## src/rtl/reg_file_sb.sv

```systemverilog
// ----------------------------------------------------------------------------
// reg_file_sb
//
// Multi-read-port integer register file with a busy scoreboard. Decode reads
// NUM_RD operands and their busy flags and marks a destination busy on issue.
// Writeback writes the result and clears the busy flag. Register 0 always
// reads as zero and is never busy.
//
// Optional feature (compile-time macro RF_WB_BYPASS_EN):
//   defined     -> write-through forwarding. A read port addressing the
//                  register being written this cycle sees wdata and the
//                  post-writeback busy state in the same cycle.
//   not defined -> read ports reflect registered state only.
//
// Ports
//   clk          in   1               clock, rising edge
//   reset        in   1               synchronous, active-high reset
//   rd_addr      in   NUM_RD*AW       read addresses, port i = [i*AW +: AW]
//   rd_data      out  NUM_RD*DATA_W   read data, port i = [i*DATA_W +: DATA_W]
//   rd_busy      out  NUM_RD          pending-writer flag per read port
//   reg_write    in   1               writeback strobe
//   waddr        in   AW              writeback address
//   wdata        in   DATA_W          writeback data
//   issue_valid  in   1               decode issues an instruction with a dest
//   issue_rd     in   AW              destination to mark busy
//   flush        in   1               clear all busy flags (data unaffected)
// ----------------------------------------------------------------------------
module reg_file_sb #(
    parameter int DATA_W   = 32,
    parameter int NUM_REGS = 32,
    parameter int NUM_RD   = 2,
    parameter int AW       = $clog2(NUM_REGS)
) (
    input  logic                     clk,
    input  logic                     reset,
    input  logic [NUM_RD*AW-1:0]     rd_addr,
    output logic [NUM_RD*DATA_W-1:0] rd_data,
    output logic [NUM_RD-1:0]        rd_busy,
    input  logic                     reg_write,
    input  logic [AW-1:0]            waddr,
    input  logic [DATA_W-1:0]        wdata,
    input  logic                     issue_valid,
    input  logic [AW-1:0]            issue_rd,
    input  logic                     flush
);

    logic [DATA_W-1:0]   regs [NUM_REGS];
    logic [NUM_REGS-1:0] busy;
    logic [NUM_REGS-1:0] busy_next;
    logic                wr_en;

    // Writes to register 0 are dropped so its storage never leaves zero.
    assign wr_en = reg_write && (waddr != '0);

    // Scoreboard next state. Issue has priority over flush and writeback:
    // a same-cycle writeback belongs to the previous producer, while the
    // newly issued instruction still has to be tracked.
    always_comb begin
        busy_next = busy;
        for (int r = 1; r < NUM_REGS; r++) begin
            if (issue_valid && (issue_rd == AW'(r))) begin
                busy_next[r] = 1'b1;
            end else if (flush) begin
                busy_next[r] = 1'b0;
            end else if (reg_write && (waddr == AW'(r))) begin
                busy_next[r] = 1'b0;
            end
        end
        busy_next[0] = 1'b0;
    end

    always_ff @(posedge clk) begin
        if (reset) begin
            for (int r = 0; r < NUM_REGS; r++) begin
                regs[r] <= '0;
            end
            busy <= '0;
        end else begin
            if (wr_en) begin
                regs[waddr] <= wdata;
            end
            busy <= busy_next;
        end
    end

    // Independent combinational read ports; any number may alias.
    for (genvar i = 0; i < NUM_RD; i++) begin : g_rd
        logic [AW-1:0]     addr;
        logic [DATA_W-1:0] data;
        logic              bsy;

        assign addr = rd_addr[i*AW +: AW];

        always_comb begin
            data = regs[addr];
            bsy  = busy[addr];
`ifdef RF_WB_BYPASS_EN
            // Forward the writeback. The register stays busy only if the
            // same register is re-issued in this cycle.
            if (wr_en && (addr == waddr)) begin
                data = wdata;
                bsy  = issue_valid && (issue_rd == waddr);
            end
`endif
            if (addr == '0) begin
                data = '0;
                bsy  = 1'b0;
            end
        end

        assign rd_data[i*DATA_W +: DATA_W] = data;
        assign rd_busy[i]                  = bsy;
    end

endmodule
```

## config.mk

```make
export PLATFORM = asap7
export DESIGN_NAME = reg_file_sb
export DESIGN_NICKNAME = d
export VERILOG_FILES = /design/src/rtl/reg_file_sb.sv
export SDC_FILE = /design/constraint.sdc
export NUM_CORES = 2
export LEC_CHECK = 0
export ABC_CLOCK_PERIOD_IN_PS = 321
export CAP_MARGIN = 10
export CORE_ASPECT_RATIO = 0.8
export CORE_MARGIN = 0.75
export CORE_UTILIZATION = 40
export CORNER = TC
export CTS_CLUSTER_DIAMETER = 5
export DETAILED_ROUTE_END_ITERATION = 12
export DONT_BUFFER_PORTS = 1
export PLACE_DENSITY = 0.67
export SKIP_LAST_GASP = 1
export SLEW_MARGIN = 25
export SYNTH_ARGS = -nofsm -noshare
export SYNTH_HDL_FRONTEND = slang
export SYNTH_SLANG_ARGS = --single-unit
export TNS_END_PERCENT = 100
```

## constraint.sdc

```tcl
# times in ps, capacitances in fF
create_clock -name clk -period 321 [get_ports clk]
set_input_delay 16.05 -clock clk [delete_from_list [all_inputs] [get_ports clk]]
set_output_delay 16.05 -clock clk [all_outputs]
set_load 5 [all_outputs]
```

==> results.sh <==
export IMPL_slew_headroom_pct=15.2
export IMPL_vias_per_cell=9.48
export IMPL_antennaDiodeCount=0
export IMPL_grt_usage_pct=15.1
export IMPL_max_freq_mhz=2360
export IMPL_via_count=79700
export IMPL_initial_core_util_pct=40.3
export IMPL_drv_slew=0
export IMPL_crit_path_end_kind="primary output"
export IMPL_synth_area_leader_cell="DFFHQNx1"
export IMPL_worstPathCellList="BUFx24 -> BUFx24 -> INVx6 -> BUFx6f -> BUFx6f -> NAND2x1 -> OA211x2 -> OR4x1 -> AO22x1 -> OR3x2 -> BUFx6f"
export IMPL_cts_tree="done"
export IMPL_htree_levels=4
export IMPL_hold_slack_ps=6.16
export IMPL_synth_fa_ha_area_share_pct=0
export IMPL_clkTransAtPathRegs_ps=12
export IMPL_wl_mm=32.7
export IMPL_crit_buf_inv=6
export IMPL_synth_nets=7415
export IMPL_cpPeakStageDelay_ps=64
export IMPL_max_cap_violations=0
export IMPL_num_io_pins=123
export IMPL_grt_pass1_wl_mm=43.4
export IMPL_synth_simple_area_share_pct=16.8
export IMPL_leakagePower_nw=1160
export IMPL_setup_slack_ps=-103
export IMPL_yosysMostFrequentCell="DFFHQNx1"
export IMPL_cp_data_required_time_ps=305
export IMPL_violations="negative setup slack"
export IMPL_synth_xor_area_share_pct=0
export IMPL_synth_distinct_cells=34
export IMPL_rows=156
export IMPL_synth_async_reset_ratio_pct=0
export IMPL_cp_top_family="buffers and inverters"
export IMPL_yosys_top_cells_count="DFFHQNx1 (1023), OA21x2 (850), OAI21x1 (768), OA211x2 (745), NAND2x1 (675)"
export IMPL_drc=0
export IMPL_crit_arrival_ps=408
export IMPL_syn2layout_area_growth_pct=17.7
export IMPL_clock_sinks=1023
export IMPL_die_y_um=43.9
export IMPL_synth_area_leaders="DFFHQNx1 (33%), OAI21x1 (10%), OA211x2 (9.7%), OA21x2 (9.6%), NAND2x1 (6.6%)"
export IMPL_insertion_delay_ps=115
export IMPL_synth_comb_area_leader="compound AO/OA/AOI/OAI gates"
export IMPL_skew_ps=0
export IMPL_status="finished, violations left"
export IMPL_overflow=0
export IMPL_grt_start_max_net_pins=227
export IMPL_cpMostUsedCell="BUFx6f"
export IMPL_die_area_sq_mm=0.00239
export IMPL_hold_viol=0
export IMPL_min_delay_path_class="input pin to register"
export IMPL_syn_area_sq_um=899
export IMPL_clock_path_buffers=4
export IMPL_first_global_vias=65100
export IMPL_power_density_mw_per_mm2=12000
export IMPL_dpl_worst_slack_ps=-152
export IMPL_vdd_drop_max_v=0.0112
export IMPL_die_width_um=54.5
export IMPL_synth_compound_area_share_pct=40.1
export IMPL_ant_nets=0
export IMPL_fin_crit_ps=424
export IMPL_syn_avg_cell_area_sq_um=0.122
export IMPL_tns_ps=-8538
export IMPL_path_class="input pin to primary output"
export IMPL_wl_per_cell_um=3.89
export IMPL_rsz0062_at_grt="yes"
export IMPL_num_nets_final=7890
export IMPL_synth_seq_area_share_pct=33.2
export IMPL_routabilityCongestion=0.611
export IMPL_dpl_hpwl_mm=19.1
export IMPL_finalCritPeriodShare_pct=132
export IMPL_clockRootBuffer="BUFx16f"
export IMPL_numCtsBuffers=139
export IMPL_synth_ff_type="DFFHQNx1"
export IMPL_setup_viol=538
export IMPL_io_buffers=0
export IMPL_worst_slew_pin_slew_ps=271
export IMPL_slowest_stage="BUFx24"
export IMPL_n_fill_cell=10300
export IMPL_crit_fanout=95
export IMPL_firstDrtPassIters=5
export IMPL_first_iter_violations=2058
export IMPL_yosysWarnings=1
export IMPL_synth_cells=7358
export IMPL_synth_seq_cells=1023
export IMPL_drive_above_1_share_pct=45.2
export IMPL_synth_top_cell_area_share_pct=33.2
export IMPL_start_kind="input pin"
export IMPL_core_sq_mm=0.00223
power by group:
group          switching (mW)  leakage (nW)  total (mW)  internal (mW)
Sequential             0.0423           224        3.92           3.88
Combinational           0.916           811        1.66          0.739
Clock                    2.04           121        7.11           5.07
Total                    2.99          1160        12.7           9.69
state kept, by name, summed over array words and instances (netlist names):
signal and count:
regs 992, busy 31
worst paths after layout:
kind	from	endpoint	slack, ps	cells past startpoint
max	rd_addr[6]	rd_data[50]	-103	11
min	reset	regs[24][23]$_SDFFCE_PN0P_	6	5
min reg2reg	regs[14][23]$_SDFFCE_PN0P_	regs[14][23]$_SDFFCE_PN0P_	67	2
max reg2reg	busy[7]$_SDFFE_PP0P_	busy[7]$_SDFFE_PP0P_	135	5
worst reg2reg max path, delay by kind of cell (launching register included):
kind | cells | stage delay [ps]
and+or+nand+nor | 1 | 9
AOI/OAI and AO/OA | 1 | 35
DFF | 1 | 59
buffers and inverters | 3 | 72
metrics by stage:
step / power, mW / instances / utilization [%] / cell area (sq um)
global route: 12.8 / 8403 / 47.5 / 1060
floorplan: 5.16 / 7358 / - / 899
CTS: 12.5 / 8282 / 46.4 / 1040
detailed placement: 5.36 / 7470 / 40.7 / 908
finish: 12.7 / 8403 / 47.5 / 1060
global placement: 5.35 / 7467 / 40.6 / 907
final cells by class:
type	count	area (sq um)	share of cell area [%]
Clock inverter	48	7.55	0.713
Tap cell	470	13.7	1.29
Timing Repair Buffer	1158	130	12.3
Multi-Input combinational cell	4937	512	48.4
Clock buffer	193	71.4	6.74
Sequential cell	1023	298	28.2
Inverter	574	25.6	2.42
routing by layer:
layer  GRT usage [%]  wire length (um)  vias to the layer above
M1                 -                 -                    26900
M2              34.7             10100                    43400
M3              28.6             14700                     8343
M4              6.31              6310                      961
M5              4.17              1470                       48
M6             0.333                98                       16
M7            0.0206                28                        -
what timing repair did:
action | 4_1_cts | 5_1_grt
setup buffers | 276 | 76
endpoints found under the setup margin | 583 | 1051
hold buffers | 284 | 3
gates cloned | 11 | 38
pin swaps | 224 | 147
resized for setup | 34 | 72
endpoints found under the hold margin | 1023 | 58
kinds of logic (layout without fill, tap and decap cells):
kind of cell,Yosys count,after routing
AOI/OAI and AO/OA,3239,3239
buffers and inverters,1398,1973
DFF,1023,1023
and+or+nand+nor,1698,1698
cell usage in the layout (no fill, tap or decap), types with 297 or more instances in the layout:
cell,synthesis,routed
INVx1,569,564
OA211x2,745,745
DFFHQNx1,1023,1023
OR3x1,374,367
BUFx2,639,297
NAND2x1,675,675
AO21x1,530,514
AND2x2,371,366
OAI21x1,768,768
OA21x2,850,850
BUFx3,147,568
No activity file was read; power rests on OpenSTA's default activity.
